**src/rtl/btb_pkg.sv**
```systemverilog
// Shared defaults, entry layout and PC field helpers for the branch target buffer.
// Index is pc[IDX_W+1:2] and tag is pc[PC_W-1:IDX_W+2]. Bits [1:0] never take part.
package btb_pkg;

    localparam int BTB_ENTRIES  = 16;
    localparam int BTB_PC_W     = 32;
    localparam int BTB_CNT_W    = 32;
    localparam int BTB_IDX_W    = $clog2(BTB_ENTRIES);
    localparam int BTB_TAG_W    = BTB_PC_W - BTB_IDX_W - 2;
    localparam int BTB_PC_MAX_W = 64;

    typedef struct packed {
        logic                 valid;
        logic [BTB_TAG_W-1:0] tag;
        logic [BTB_PC_W-1:0]  target;
    } btb_entry_t;

    // Helpers work on a zero-extended PC so any PC_W up to 64 can share them.
    // Callers truncate the result to their own index or tag width.
    function automatic logic [BTB_PC_MAX_W-1:0] btb_idx(input logic [BTB_PC_MAX_W-1:0] pc,
                                                        input int idx_w);
        return (pc >> 2) & ((BTB_PC_MAX_W'(1) << idx_w) - BTB_PC_MAX_W'(1));
    endfunction

    function automatic logic [BTB_PC_MAX_W-1:0] btb_tag(input logic [BTB_PC_MAX_W-1:0] pc,
                                                        input int idx_w);
        return pc >> (idx_w + 2);
    endfunction

endpackage

```
**src/rtl/btb_sat_counter.sv**
```systemverilog
// Saturating event counter with synchronous active-high reset.
// The count sticks at all-ones instead of wrapping.
module btb_sat_counter #(
    parameter int W = 32
) (
    input  logic         i_clk,
    input  logic         i_rst,
    input  logic         i_inc,
    output logic [W-1:0] o_cnt
);

    logic [W-1:0] cnt_q;

    // NOTE: state is written only with <= in always_ff. Reset has priority over increment.
    always_ff @(posedge i_clk) begin
        if (i_rst) begin
            cnt_q <= '0;
        end else if (i_inc && (cnt_q != '1)) begin
            cnt_q <= cnt_q + 1'b1;
        end
    end

    assign o_cnt = cnt_q;

endmodule

```
**src/rtl/branch_target_buffer.sv**
```systemverilog
// Direct-mapped branch target buffer: zero-latency next-PC lookup in fetch, and
// mispredict detection, table update and statistics at branch resolution in EX.
module branch_target_buffer
    import btb_pkg::*;
#(
    parameter int ENTRIES = BTB_ENTRIES,
    parameter int PC_W    = BTB_PC_W,
    parameter int CNT_W   = BTB_CNT_W
) (
    input  logic             i_clk,
    input  logic             i_rst,
    input  logic [PC_W-1:0]  i_if_pc,
    input  logic             i_prediction,
    output logic             o_btb_hit,
    output logic [PC_W-1:0]  o_pred_target,
    output logic [PC_W-1:0]  o_next_pc,
    output logic             o_pred_taken,
    input  logic             i_ex_valid,
    input  logic [PC_W-1:0]  i_ex_pc,
    input  logic             i_ex_taken,
    input  logic [PC_W-1:0]  i_ex_target,
    input  logic             i_ex_pred_taken,
    input  logic [PC_W-1:0]  i_ex_pred_target,
    input  logic             i_flush_all,
    output logic             o_mispredict,
    output logic [PC_W-1:0]  o_redirect_pc,
    output logic [CNT_W-1:0] o_branch_cnt,
    output logic [CNT_W-1:0] o_mispred_cnt
);

    localparam int IDX_W = $clog2(ENTRIES);
    localparam int TAG_W = PC_W - IDX_W - 2;

    typedef struct packed {
        logic             valid;
        logic [TAG_W-1:0] tag;
        logic [PC_W-1:0]  target;
    } entry_t;

    entry_t entries_q [ENTRIES];

    logic [IDX_W-1:0] if_idx;
    logic [TAG_W-1:0] if_tag;
    logic [IDX_W-1:0] ex_idx;
    logic [TAG_W-1:0] ex_tag;
    entry_t           rd_entry;
    logic [PC_W-1:0]  if_seq_pc;
    logic [PC_W-1:0]  ex_expected_pc;
    logic             table_we;

    assign if_idx = IDX_W'(btb_idx(BTB_PC_MAX_W'(i_if_pc), IDX_W));
    assign if_tag = TAG_W'(btb_tag(BTB_PC_MAX_W'(i_if_pc), IDX_W));
    assign ex_idx = IDX_W'(btb_idx(BTB_PC_MAX_W'(i_ex_pc), IDX_W));
    assign ex_tag = TAG_W'(btb_tag(BTB_PC_MAX_W'(i_ex_pc), IDX_W));

    // Lookup reads the registered array directly, so a same-cycle update is seen next cycle.
    assign rd_entry      = entries_q[if_idx];
    assign if_seq_pc     = i_if_pc + PC_W'(4);
    assign o_btb_hit     = rd_entry.valid && (rd_entry.tag == if_tag);
    assign o_pred_target = o_btb_hit ? rd_entry.target : '0;
    assign o_pred_taken  = o_btb_hit & i_prediction;
    assign o_next_pc     = o_pred_taken ? rd_entry.target : if_seq_pc;

    // Wrong direction, or taken to a different target than the one fetched.
    assign ex_expected_pc = i_ex_taken ? i_ex_target : (i_ex_pc + PC_W'(4));
    assign o_mispredict   = i_ex_valid &
                            ((i_ex_taken != i_ex_pred_taken) |
                             (i_ex_taken & (i_ex_pred_target != i_ex_target)));
    assign o_redirect_pc  = i_ex_valid ? ex_expected_pc : '0;

    // Not-taken outcomes leave the entry alone; direction belongs to the predictor.
    assign table_we = i_ex_valid & i_ex_taken;

    // NOTE: only the valid bits are reset; tag and target are always qualified by valid,
    // so leaving them unreset lets the array map onto plain storage.
    always_ff @(posedge i_clk) begin
        if (i_rst || i_flush_all) begin
            for (int i = 0; i < ENTRIES; i++) begin
                entries_q[i].valid <= 1'b0;
            end
        end else if (table_we) begin
            entries_q[ex_idx] <= '{valid: 1'b1, tag: ex_tag, target: i_ex_target};
        end
    end

    btb_sat_counter #(.W(CNT_W)) u_branch_cnt (
        .i_clk (i_clk),
        .i_rst (i_rst),
        .i_inc (i_ex_valid),
        .o_cnt (o_branch_cnt)
    );

    btb_sat_counter #(.W(CNT_W)) u_mispred_cnt (
        .i_clk (i_clk),
        .i_rst (i_rst),
        .i_inc (o_mispredict),
        .o_cnt (o_mispred_cnt)
    );

endmodule

```
**config.mk**
```make
export PLATFORM = ihp-sg13g2
export DESIGN_NAME = branch_target_buffer
export DESIGN_NICKNAME = d
export VERILOG_FILES = /design/src/rtl/btb_pkg.sv /design/src/rtl/btb_sat_counter.sv /design/src/rtl/branch_target_buffer.sv
export SDC_FILE = /design/constraint.sdc
export NUM_CORES = 1
export LEC_CHECK = 0
export BUFFER_PORTS_ARGS = -buffer_cell sg13g2_buf_2
export CAP_MARGIN = 25
export CORE_AREA = 20 20 488 491
export CTS_CLUSTER_DIAMETER = 200
export DETAILED_ROUTE_END_ITERATION = 7
export DIE_AREA = 0 0 508 511
export GPL_TIMING_DRIVEN = 0
export PLACE_DENSITY = 0.69
export SYNTH_ARGS = -nofsm -noshare
export SYNTH_HDL_FRONTEND = slang
export SYNTH_SLANG_ARGS = --single-unit
```
**constraint.sdc**
```tcl
create_clock -name i_clk -period 2.7 [get_ports i_clk]
set_input_delay 0.405 -clock i_clk [delete_from_list [all_inputs] [get_ports i_clk]]
set_output_delay 0.405 -clock i_clk [all_outputs]
set_load 0.05 [all_outputs]
```
**ihp-sg13g2_excerpts/config.mk**
```make
# Excerpt of ihp-sg13g2/config.mk
# A value set with ?= is a default, which the design's own settings replace.
export DONT_USE_CELLS += \
sg13g2_lgcp_1 \
sg13g2_sighold \
sg13g2_slgcp_1 \
sg13g2_dfrbp_2
export MIN_ROUTING_LAYER    ?= Metal2
export MAX_ROUTING_LAYER    ?= Metal5
```
**ihp-sg13g2_excerpts/tech.lef**
```lef
# Excerpt of ihp-sg13g2/lef/sg13g2_tech.lef
LAYER Metal1
  TYPE ROUTING ;
  DIRECTION HORIZONTAL ;
  PITCH 0.42 ;
  WIDTH 0.16 ;
END Metal1
LAYER Metal2
  TYPE ROUTING ;
  DIRECTION VERTICAL ;
  PITCH 0.48 ;
  WIDTH 0.20 ;
END Metal2
LAYER Metal3
  TYPE ROUTING ;
  DIRECTION HORIZONTAL ;
  PITCH 0.42 ;
  WIDTH 0.20 ;
END Metal3
LAYER Metal4
  TYPE ROUTING ;
  DIRECTION VERTICAL ;
  PITCH 0.48 ;
  WIDTH 0.20 ;
END Metal4
LAYER Metal5
  TYPE ROUTING ;
  DIRECTION HORIZONTAL ;
  PITCH 0.42 ;
  WIDTH 0.20 ;
END Metal5
# Excerpt of ihp-sg13g2/lef/sg13g2_stdcell.lef
SITE CoreSite
  CLASS CORE ;
  SIZE 0.48 BY 3.78 ;
END CoreSite
```
**ihp-sg13g2_excerpts/setRC.tcl**
```tcl
# Excerpt of ihp-sg13g2/setRC.tcl
# kohm/um and pF/um, for estimates until the routed wires are extracted.
set_layer_rc -layer Metal2 -resistance 2.53519E-03 -capacitance 1.69121E-04
set_layer_rc -layer Metal3 -resistance 1.54329E-03 -capacitance 1.82832E-04
set_layer_rc -layer Metal4 -resistance 6.31424E-04 -capacitance 1.66454E-04
set_layer_rc -layer Metal5 -resistance 6.84051E-04 -capacitance 8.57431E-05
set_wire_rc -signal -resistance 2.07259E-03 -capacitance 1.73072E-04
set_wire_rc -clock -resistance 2.48603E-03 -capacitance 1.44812E-04
```
**ihp-sg13g2_excerpts/cells.lib**
```liberty
/* Excerpt of the cell library that the flow read, with its values unchanged. Cells: for some kinds
   of gate, the type with the most total area after synthesis. Some cells of the worst setup path
   after layout are included. Delay tables are given for some arcs of that path. Further tables are
   examples, with their first few index points only. Other cells, attributes and tables are omitted.
   */
/* ihp-sg13g2/lib/sg13g2_stdcell_typ_1p20V_25C.lib */
library (sg13g2_stdcell_typ_1p20V_25C) {
  delay_model : table_lookup;
  capacitive_load_unit (1,pf);
  leakage_power_unit : "1pW";
  time_unit : "1ns";
  voltage_unit : "1V";
  nom_temperature : 25;
  nom_voltage : 1.2;
  operating_conditions (sg13g2_stdcell_typ_1p20V_25C) {
    process : 1;
    temperature : 25;
    voltage : 1.2;
  }
  lu_table_template (TIMING_DELAY_7x7ds1) {
    variable_1 : input_net_transition;
    variable_2 : total_output_net_capacitance;
  }
  power_lut_template (passive_POWER_7x1ds1) {
    variable_1 : input_transition_time;
  }
  cell (sg13g2_buf_1) {
    area : 7.2576;
    cell_leakage_power : 110.317;
    pin (X) {
      direction : "output";
      function : "A";
    }
    pin (A) {
      direction : "input";
      capacitance : 0.00226339;
    }
  }
  cell (sg13g2_buf_16) {
    area : 45.36;
    pin (X) {
      direction : "output";
      function : "A";
      timing () {
        related_pin : "A";
        timing_sense : positive_unate;
        timing_type : combinational;
        cell_rise (TIMING_DELAY_7x7ds1) {
          index_1 ("0.0186, 0.0966, 0.174, 0.3294, 0.6408, 1.263, 2.5074");
          index_2 ("0.001, 0.3744, 0.624, 1.0368, 1.728, 2.88, 4.8");
          values ( \
            "0.0559696, 0.129942, 0.174003, 0.246122, 0.366899, 0.567565, 0.901839", \
            "0.09361, 0.168776, 0.212744, 0.284899, 0.405533, 0.606663, 0.940961", \
            "0.118026, 0.195208, 0.238981, 0.311206, 0.431669, 0.632459, 0.966917", \
            "0.153532, 0.234971, 0.278392, 0.350112, 0.470125, 0.670778, 1.00496", \
            "0.20233, 0.294003, 0.336776, 0.408536, 0.527923, 0.72739, 1.06152", \
            "0.267844, 0.375442, 0.419163, 0.490642, 0.60992, 0.808407, 1.14129", \
            "0.357741, 0.487835, 0.534002, 0.609052, 0.728364, 0.926306, 1.25873" \
          );
        }
      }
    }
    pin (A) {
      direction : "input";
      capacitance : 0.0170499;
    }
  }
  cell (sg13g2_dfrbpq_1) {
    area : 48.9888;
    cell_leakage_power : 510.516;
    pin (Q) {
      direction : "output";
      function : "IQ";
    }
    pin (CLK) {
      direction : "input";
      capacitance : 0.00276968;
      internal_power () {
        rise_power (passive_POWER_7x1ds1) {
          index_1 ("0.0186, 0.0966, 0.174");
          values ( \
            "0.0110468, 0.0106605, 0.0106869" \
          );
        }
      }
    }
    pin (D) {
      direction : "input";
      capacitance : 0.00141962;
    }
    pin (RESET_B) {
      direction : "input";
      capacitance : 0.00508666;
    }
    ff (IQ,IQN) {
      clear : "RESET_B'";
      clocked_on : "CLK";
      next_state : "D";
    }
  }
  cell (sg13g2_mux2_1) {
    area : 18.144;
    cell_leakage_power : 246.339;
    pin (X) {
      direction : "output";
      function : "(!S*A0)+(S*A1)";
    }
    pin (A0) {
      direction : "input";
      capacitance : 0.00278055;
    }
    pin (A1) {
      direction : "input";
      capacitance : 0.00288461;
    }
    pin (S) {
      direction : "input";
      capacitance : 0.00505031;
    }
  }
  cell (sg13g2_nand4_1) {
    area : 10.8864;
    pin (Y) {
      direction : "output";
      function : "!(A*B*C*D)";
      timing () {
        related_pin : "C";
        timing_sense : negative_unate;
        timing_type : combinational;
        cell_fall (TIMING_DELAY_7x7ds1) {
          index_1 ("0.0186, 0.0966, 0.174, 0.3294, 0.6408, 1.263, 2.5074");
          index_2 ("0.001, 0.0234, 0.039, 0.0648, 0.108, 0.18, 0.3");
          values ( \
            "0.0791897, 0.257114, 0.379621, 0.581898, 0.920276, 1.48483, 2.42468", \
            "0.10484, 0.287102, 0.410026, 0.612881, 0.951772, 1.51633, 2.45636", \
            "0.122763, 0.31317, 0.436788, 0.639716, 0.978718, 1.5433, 2.48382", \
            "0.149237, 0.359991, 0.487556, 0.692292, 1.03187, 1.59691, 2.53813", \
            "0.184844, 0.43981, 0.57861, 0.793643, 1.13878, 1.70466, 2.64554", \
            "0.231357, 0.56474, 0.728882, 0.968928, 1.3381, 1.91894, 2.86522", \
            "0.305536, 0.750595, 0.96008, 1.24848, 1.67121, 2.30329, 3.28792" \
          );
        }
      }
    }
    pin (A) {
      direction : "input";
      capacitance : 0.00287103;
    }
    pin (B) {
      direction : "input";
      capacitance : 0.00301034;
    }
    pin (C) {
      direction : "input";
      capacitance : 0.00302907;
    }
    pin (D) {
      direction : "input";
      capacitance : 0.00299934;
    }
  }
  cell (sg13g2_nor2_1) {
    area : 7.2576;
    cell_leakage_power : 82.9235;
    pin (Y) {
      direction : "output";
      function : "!(A+B)";
    }
    pin (A) {
      direction : "input";
      capacitance : 0.00304068;
    }
    pin (B) {
      direction : "input";
      capacitance : 0.00291906;
    }
  }
  cell (sg13g2_nor4_2) {
    area : 21.7728;
    pin (Y) {
      direction : "output";
      function : "!(A+B+C+D)";
      timing () {
        related_pin : "B";
        timing_sense : negative_unate;
        timing_type : combinational;
        cell_rise (TIMING_DELAY_7x7ds1) {
          index_1 ("0.0186, 0.0966, 0.174, 0.3294, 0.6408, 1.263, 2.5074");
          index_2 ("0.001, 0.0468, 0.078, 0.1296, 0.216, 0.36, 0.6");
          values ( \
            "0.106402, 0.381209, 0.565723, 0.870422, 1.38039, 2.23012, 3.64633", \
            "0.131772, 0.407908, 0.592791, 0.898184, 1.40872, 2.25888, 3.6756", \
            "0.148284, 0.429142, 0.614416, 0.91995, 1.43094, 2.28123, 3.69725", \
            "0.171035, 0.469407, 0.655678, 0.961455, 1.47611, 2.32276, 3.73989", \
            "0.198486, 0.541047, 0.735455, 1.04524, 1.55715, 2.40812, 3.82583", \
            "0.229612, 0.652975, 0.869757, 1.19948, 1.724, 2.5772, 3.99471", \
            "0.283305, 0.82364, 1.08197, 1.45514, 2.02385, 2.90841, 4.33699" \
          );
        }
      }
    }
    pin (A) {
      direction : "input";
      capacitance : 0.00575888;
    }
    pin (B) {
      direction : "input";
      capacitance : 0.00571716;
    }
    pin (C) {
      direction : "input";
      capacitance : 0.00567206;
    }
    pin (D) {
      direction : "input";
      capacitance : 0.00553397;
    }
  }
  cell (sg13g2_xor2_1) {
    area : 14.5152;
    cell_leakage_power : 184.817;
    pin (X) {
      direction : "output";
      function : "(A^B)";
    }
    pin (A) {
      direction : "input";
      capacitance : 0.00574527;
    }
    pin (B) {
      direction : "input";
      capacitance : 0.00513561;
    }
  }
}
```
The excerpt's cells in the synthesized netlist
Cells by type
  dfrbpq_1: number 1008, area 49380.7 µm²
  mux2_1: number 1048, area 19014.9 µm²
  buf_1: number 285, area 2068.4 µm²
  xor2_1: number 94, area 1364.4 µm²
  nor2_1: number 127, area 921.7 µm²
  nand4_1: number 43, area 468.1 µm²
  buf_16: number 3, area 136.1 µm²
  nor4_2: number 4, area 87.1 µm²
  other types (26): number 826, area 15955.6 µm²
  total: number 3438, area 89397.1 µm²

Worst setup path after layout, arc by arc
Loads are pin plus wire capacitance. Wire resistance can move a delay away from a plain table lookup.
Launch
  kind: input to output
  input arrival: 0.4050 ns
Arc by arc
  buf_16: arc A to X, edge in and out rise to rise, wire delay to the input 0.0004 ns, input slew 0.0008 ns, fanout 2, load capacitance 0.0495 pF, arc delay 0.0561 ns, arrival at the output 0.4615 ns
  buf_16: arc A to X, edge in and out rise to rise, wire delay to the input 0.0030 ns, input slew 0.0250 ns, fanout 2, load capacitance 0.0496 pF, arc delay 0.0683 ns, arrival at the output 0.5328 ns
  buf_16: arc A to X, edge in and out rise to rise, wire delay to the input 0.0008 ns, input slew 0.0259 ns, fanout 5, load capacitance 0.1115 pF, arc delay 0.0805 ns, arrival at the output 0.6140 ns
  buf_16: arc A to X, edge in and out rise to rise, wire delay to the input 0.0015 ns, input slew 0.0403 ns, fanout 2, load capacitance 0.0387 pF, arc delay 0.0738 ns, arrival at the output 0.6893 ns
  buf_16: arc A to X, edge in and out rise to rise, wire delay to the input 0.0009 ns, input slew 0.0242 ns, fanout 2, load capacitance 0.0377 pF, arc delay 0.0656 ns, arrival at the output 0.7559 ns
  buf_16: arc A to X, edge in and out rise to rise, wire delay to the input 0.0015 ns, input slew 0.0232 ns, fanout 8, load capacitance 0.0871 pF, arc delay 0.0740 ns, arrival at the output 0.8313 ns
  buf_1: arc A to X, edge in and out rise to rise, wire delay to the input 0.0003 ns, input slew 0.0341 ns, fanout 1, load capacitance 0.0110 pF, arc delay 0.0855 ns, arrival at the output 0.9171 ns
  mux4_1: arc S0 to X, edge in and out rise to fall, wire delay to the input 0.0001 ns, input slew 0.0531 ns, fanout 2, load capacitance 0.0206 pF, arc delay 0.2828 ns, arrival at the output 1.2000 ns
  nand3_1: arc C to Y, edge in and out fall to rise, wire delay to the input 0.0006 ns, input slew 0.0961 ns, fanout 1, load capacitance 0.0050 pF, arc delay 0.0754 ns, arrival at the output 1.2760 ns
  nand4_1: arc D to Y, edge in and out rise to fall, wire delay to the input 0.0000 ns, input slew 0.0537 ns, fanout 2, load capacitance 0.0109 pF, arc delay 0.1740 ns, arrival at the output 1.4501 ns
  nor4_2: arc B to Y, edge in and out fall to rise, wire delay to the input 0.0001 ns, input slew 0.1513 ns, fanout 1, load capacitance 0.0074 pF, arc delay 0.1825 ns, arrival at the output 1.6327 ns
  nand4_1: arc C to Y, edge in and out rise to fall, wire delay to the input 0.0001 ns, input slew 0.1285 ns, fanout 1, load capacitance 0.0094 pF, arc delay 0.1820 ns, arrival at the output 1.8148 ns
  nor4_2: arc C to Y, edge in and out fall to rise, wire delay to the input 0.0001 ns, input slew 0.1443 ns, fanout 1, load capacitance 0.0221 pF, arc delay 0.2548 ns, arrival at the output 2.0697 ns
  buf_8: arc A to X, edge in and out rise to rise, wire delay to the input 0.0008 ns, input slew 0.2419 ns, fanout 4, load capacitance 0.0473 pF, arc delay 0.1529 ns, arrival at the output 2.2233 ns
  buf_8: arc A to X, edge in and out rise to rise, wire delay to the input 0.0007 ns, input slew 0.0446 ns, fanout 2, load capacitance 0.0221 pF, arc delay 0.0767 ns, arrival at the output 2.3007 ns
  buf_1: arc A to X, edge in and out rise to rise, wire delay to the input 0.0001 ns, input slew 0.0252 ns, fanout 1, load capacitance 0.0101 pF, arc delay 0.0792 ns, arrival at the output 2.3800 ns
  buf_8: arc A to X, edge in and out rise to rise, wire delay to the input 0.0001 ns, input slew 0.0497 ns, fanout 2, load capacitance 0.0168 pF, arc delay 0.0771 ns, arrival at the output 2.4572 ns
  mux2_1: arc S to X, edge in and out rise to fall, wire delay to the input 0.0001 ns, input slew 0.0231 ns, fanout 1, load capacitance 0.0106 pF, arc delay 0.1688 ns, arrival at the output 2.6262 ns
  buf_8: arc A to X, edge in and out fall to fall, wire delay to the input 0.0001 ns, input slew 0.0604 ns, fanout 1, load capacitance 0.0560 pF, arc delay 0.1018 ns, arrival at the output 2.7280 ns
At the end point
  data arrival time: 2.7295 ns
  required time: 2.2950 ns
  path slack: -0.4345 ns

==> flow_summary.toml <==
[clock_network]
numCtsBuffers = 175
clkLatencyLatePin_ns = 0.41
cts_root_buffer = "buf_16"
max-clock-path-buffers = 4
cts_tree = "done"
clock-sinks = 1008
ctsHoldBuffers = 0
h-tree-depth = 5
clkTransAtPathRegs_ns = 0.02

[die]
rows = 123
io_pins = 298
die-area_mm2 = 0.260
die_w_um = 508
die_h_um = 511
taps = 0
start_util = 0.411
core-area_mm2 = 0.217

[worst_setup_path]
crit_path_start_kind = "input port"
crit_chain = "buf_16, buf_16, buf_16, buf_16, buf_16, buf_16, buf_1, mux4_1, nand3_1, nand4_1, nor4_2, nand4_1, nor4_2, buf_8, buf_8, buf_1, buf_8, mux2_1, buf_8"
arrival_ns = 2.73
cp_slowest_cell = "mux4_1"
critical_path_class = "in2out"
max_stage_delay_ns = 0.28
worst_setup_path_startpoint = "i_if_pc[2]"
worstReg2RegStart = "u_mispred_cnt.o_cnt[1]"
endpoint_kind = "primary output"
cp.required_ns = 2.30
r2r_slack_ns = 0.48
crit_fanout = 8
worst_path_most_repeated_cell = "buf_16"
worst_r2r_endpoint = "u_mispred_cnt.o_cnt[7]"
ff2ff_path_depth = 14

[placement]
hpwl_um = 194000
dp.cells = 4969
io_buffers = 212
place_area_mm2 = 0.101
gp_congestion = 0.527

[sta]
finalCriticalPeriod_ns = 3.13
fmaxAchievable_mhz = 319
final_hold_viol_count = 0
drv_fanout = 1
finClkSkew_ns = 0.0104
rsz0062_at_grt = "yes"
setup_tns_ns = -24.73
max_slew.worst_pin.slew_ns = 0.569
slew_violations = 0
slew_headroom = 0.773
setup_slack_ns = -0.434
post-route-period-util = 1.16
finalSetupViolCount = 68

[power]
finalPower_uw = 39600
p_per_area_mw_per_mm2 = 351
p_int_uw = 32900
power_switching_uw = 6690
swShare = 0.169
leakagePower_uw = 7.43
power_frac_comb = 0.078
p_clk_frac = 0.363
ir_worst_vdd_v = 0.00836
seqPwrFrac = 0.559

[synthesis]
postSynthAreaPerCell_um2 = 26.0
synth_seq_cells = 1008
synth_cells = 3438
synth_seq_area_share = 0.552
yosysWarningCount = 1
syn_area_mm2 = 0.0894
synth_cell_type_count = 34

[finish]
fin_util = 0.520
fin_area_mm2 = 0.113
drive_above_1_share = 0.133
fillers = 11100
layout_common_cells = "mux2_1, dfrbpq_1, tiehi"
layout.cells.non_filler = 5228
areaGrowthSynthToFinish_pct = 26.4
final_common_cell = "mux2_1"
nNetsFinal = 5362

[route]
wire_per_inst_um = 46.9
drc_errors = 0
antenna_left = 0
dr_total_vias = 33100
wl_metal4_um = 12400
drt_wl_total_um = 245000
via_per_inst = 6.34
wl_metal2_um = 115000
wl_metal3_um = 116000
dr.pass1.iters = 5
drtIter0Drc = 2120

[min_path]
hold_depth = 2
hold_path.class = "in2reg"
hold_path.startpoint = "i_ex_pc[17]"
whs_endpoint = "entries_q[3][43]"

[grt]
grt_max_degree = 17
grt_pass1_vias = 34300
grt_usage = 0.119
gr-total-overflow = 0
antenna_found_initial = 6
grt_pass1_wl_um = 329000

[status]
violations = "fanout limit, setup timing"
status = "finished with violations"

[run]
cap_violations = 0
## worst max-delay path: cells and delay by family
family	cells	cell delay, ns
buffers and inverters	12	1.00
muxes	2	0.45
and+or+nand+nor	5	0.86
## through the flow
| step | hold WS (ns) | setup WS (ns) |
|---|---|---|
| after floorplan | 0.266 | 0.0825 |
| after global placement | 0.275 | -1.01 |
| after detailed placement | 0.282 | -2.36 |
| after CTS | 0.109 | -0.482 |
| after global routing | 0.107 | -0.544 |
| final | 0.228 | -0.434 |
## cells in the mapped netlist
cell type / number / share of area
and2_1: 59 / 0.0060
buf_16: 3 / 0.0015
nor4_2: 4 / 0.00097
nor3_1: 15 / 0.0015
nor2_1: 127 / 0.010
nand4_1: 43 / 0.0052
buf_8: 20 / 0.0053
nor3_2: 2 / 0.00037
and4_1: 22 / 0.0036
nand2_1: 62 / 0.0050
mux4_1: 260 / 0.11
inv_4: 1 / 0.00012
inv_1: 21 / 0.0013
nor2b_1: 5 / 0.00051
mux2_1: 1048 / 0.21
a22oi_1: 5 / 0.00061
a221oi_1: 2 / 0.00032
and3_1: 9 / 0.0013
and4_2: 1 / 0.00018
dfrbpq_1: 1008 / 0.55
xnor2_1: 75 / 0.012
tiehi: 1 / 0.000081
xor2_1: 94 / 0.015
buf_2: 92 / 0.0093
a21oi_1: 41 / 0.0042
buf_4: 15 / 0.0024
nand3_1: 41 / 0.0042
nand3b_1: 9 / 0.0013
nor4_1: 19 / 0.0023
o21ai_1: 22 / 0.0022
or2_1: 2 / 0.00020
buf_1: 285 / 0.023
nand2b_1: 8 / 0.00081
a21o_1: 17 / 0.0024
## worst max-delay path by stage
stage / to / depth (start not counted)
after floorplan: o_pred_taken / 10
after detailed placement: o_next_pc[22] / 17
after CTS: o_next_pc[22] / 18
after global placement: o_next_pc[24] / 14
final: o_next_pc[27] / 19
after global routing: o_next_pc[22] / 19
## what timing repair did
action / 4_1_cts / 5_1_grt
setup buffers: 61 / 25
gates resized for setup: 372 / 91
pin swaps: 32 / 30
gates cloned: 0 / 0
endpoints found under the setup margin: 121 / 193
## flip-flops by register name, indices dropped and copies added, names as in the netlist
name / count
u_branch_cnt.o_cnt: 32
u_mispred_cnt.o_cnt: 32
entries_q: 944
## power groups by stage
stage                     clock network, uW  logic [uW]  registers, uW
final                                 14400        3110          22100
after global routing                  14900        3290          22200
after global placement                    0        2670          22300
after detailed placement                  0        2830          22300
after CTS                             14300        3010          22100
after floorplan                           0        2020          22100
## logic make-up (layout without fill, tap and decap cells)
logic type / Yosys count / count (layout) / share of synthesized area
xor gates and xnor gates: 169 / 169 / 0.0274
muxes: 1308 / 1308 / 0.324
buffers and inverters: 437 / 1219 / 0.0431
other: 1 / 1009 / 0.0000812
DFF: 1008 / 1008 / 0.552
AOI/OAI and AO/OA: 87 / 87 / 0.00974
and+or+nand+nor: 428 / 428 / 0.0437
## layout make-up
class	count	area [um^2]	share of cell area
diodes	1	5.44	0.0000482
inverters	22	134	0.00119
tie cells	1008	7320	0.0647
plain buffers	412	4390	0.0388
repair buffers	608	7440	0.0658
clock buffers	177	8030	0.0711
multi-input cells	1992	36300	0.321
flip-flops and latches	1008	49400	0.437
## metal layers
| layer | vias up | track usage | part of all wire |
|---|---|---|---|
| Metal5 | - | 0.000987 | 0.0038 |
| Metal4 | 62 | 0.00981 | 0.050 |
| Metal3 | 1085 | 0.207 | 0.48 |
| Metal2 | 15900 | 0.264 | 0.47 |
| Metal1 | 16100 | - | - |
Power figures use the tool's default switching activity.
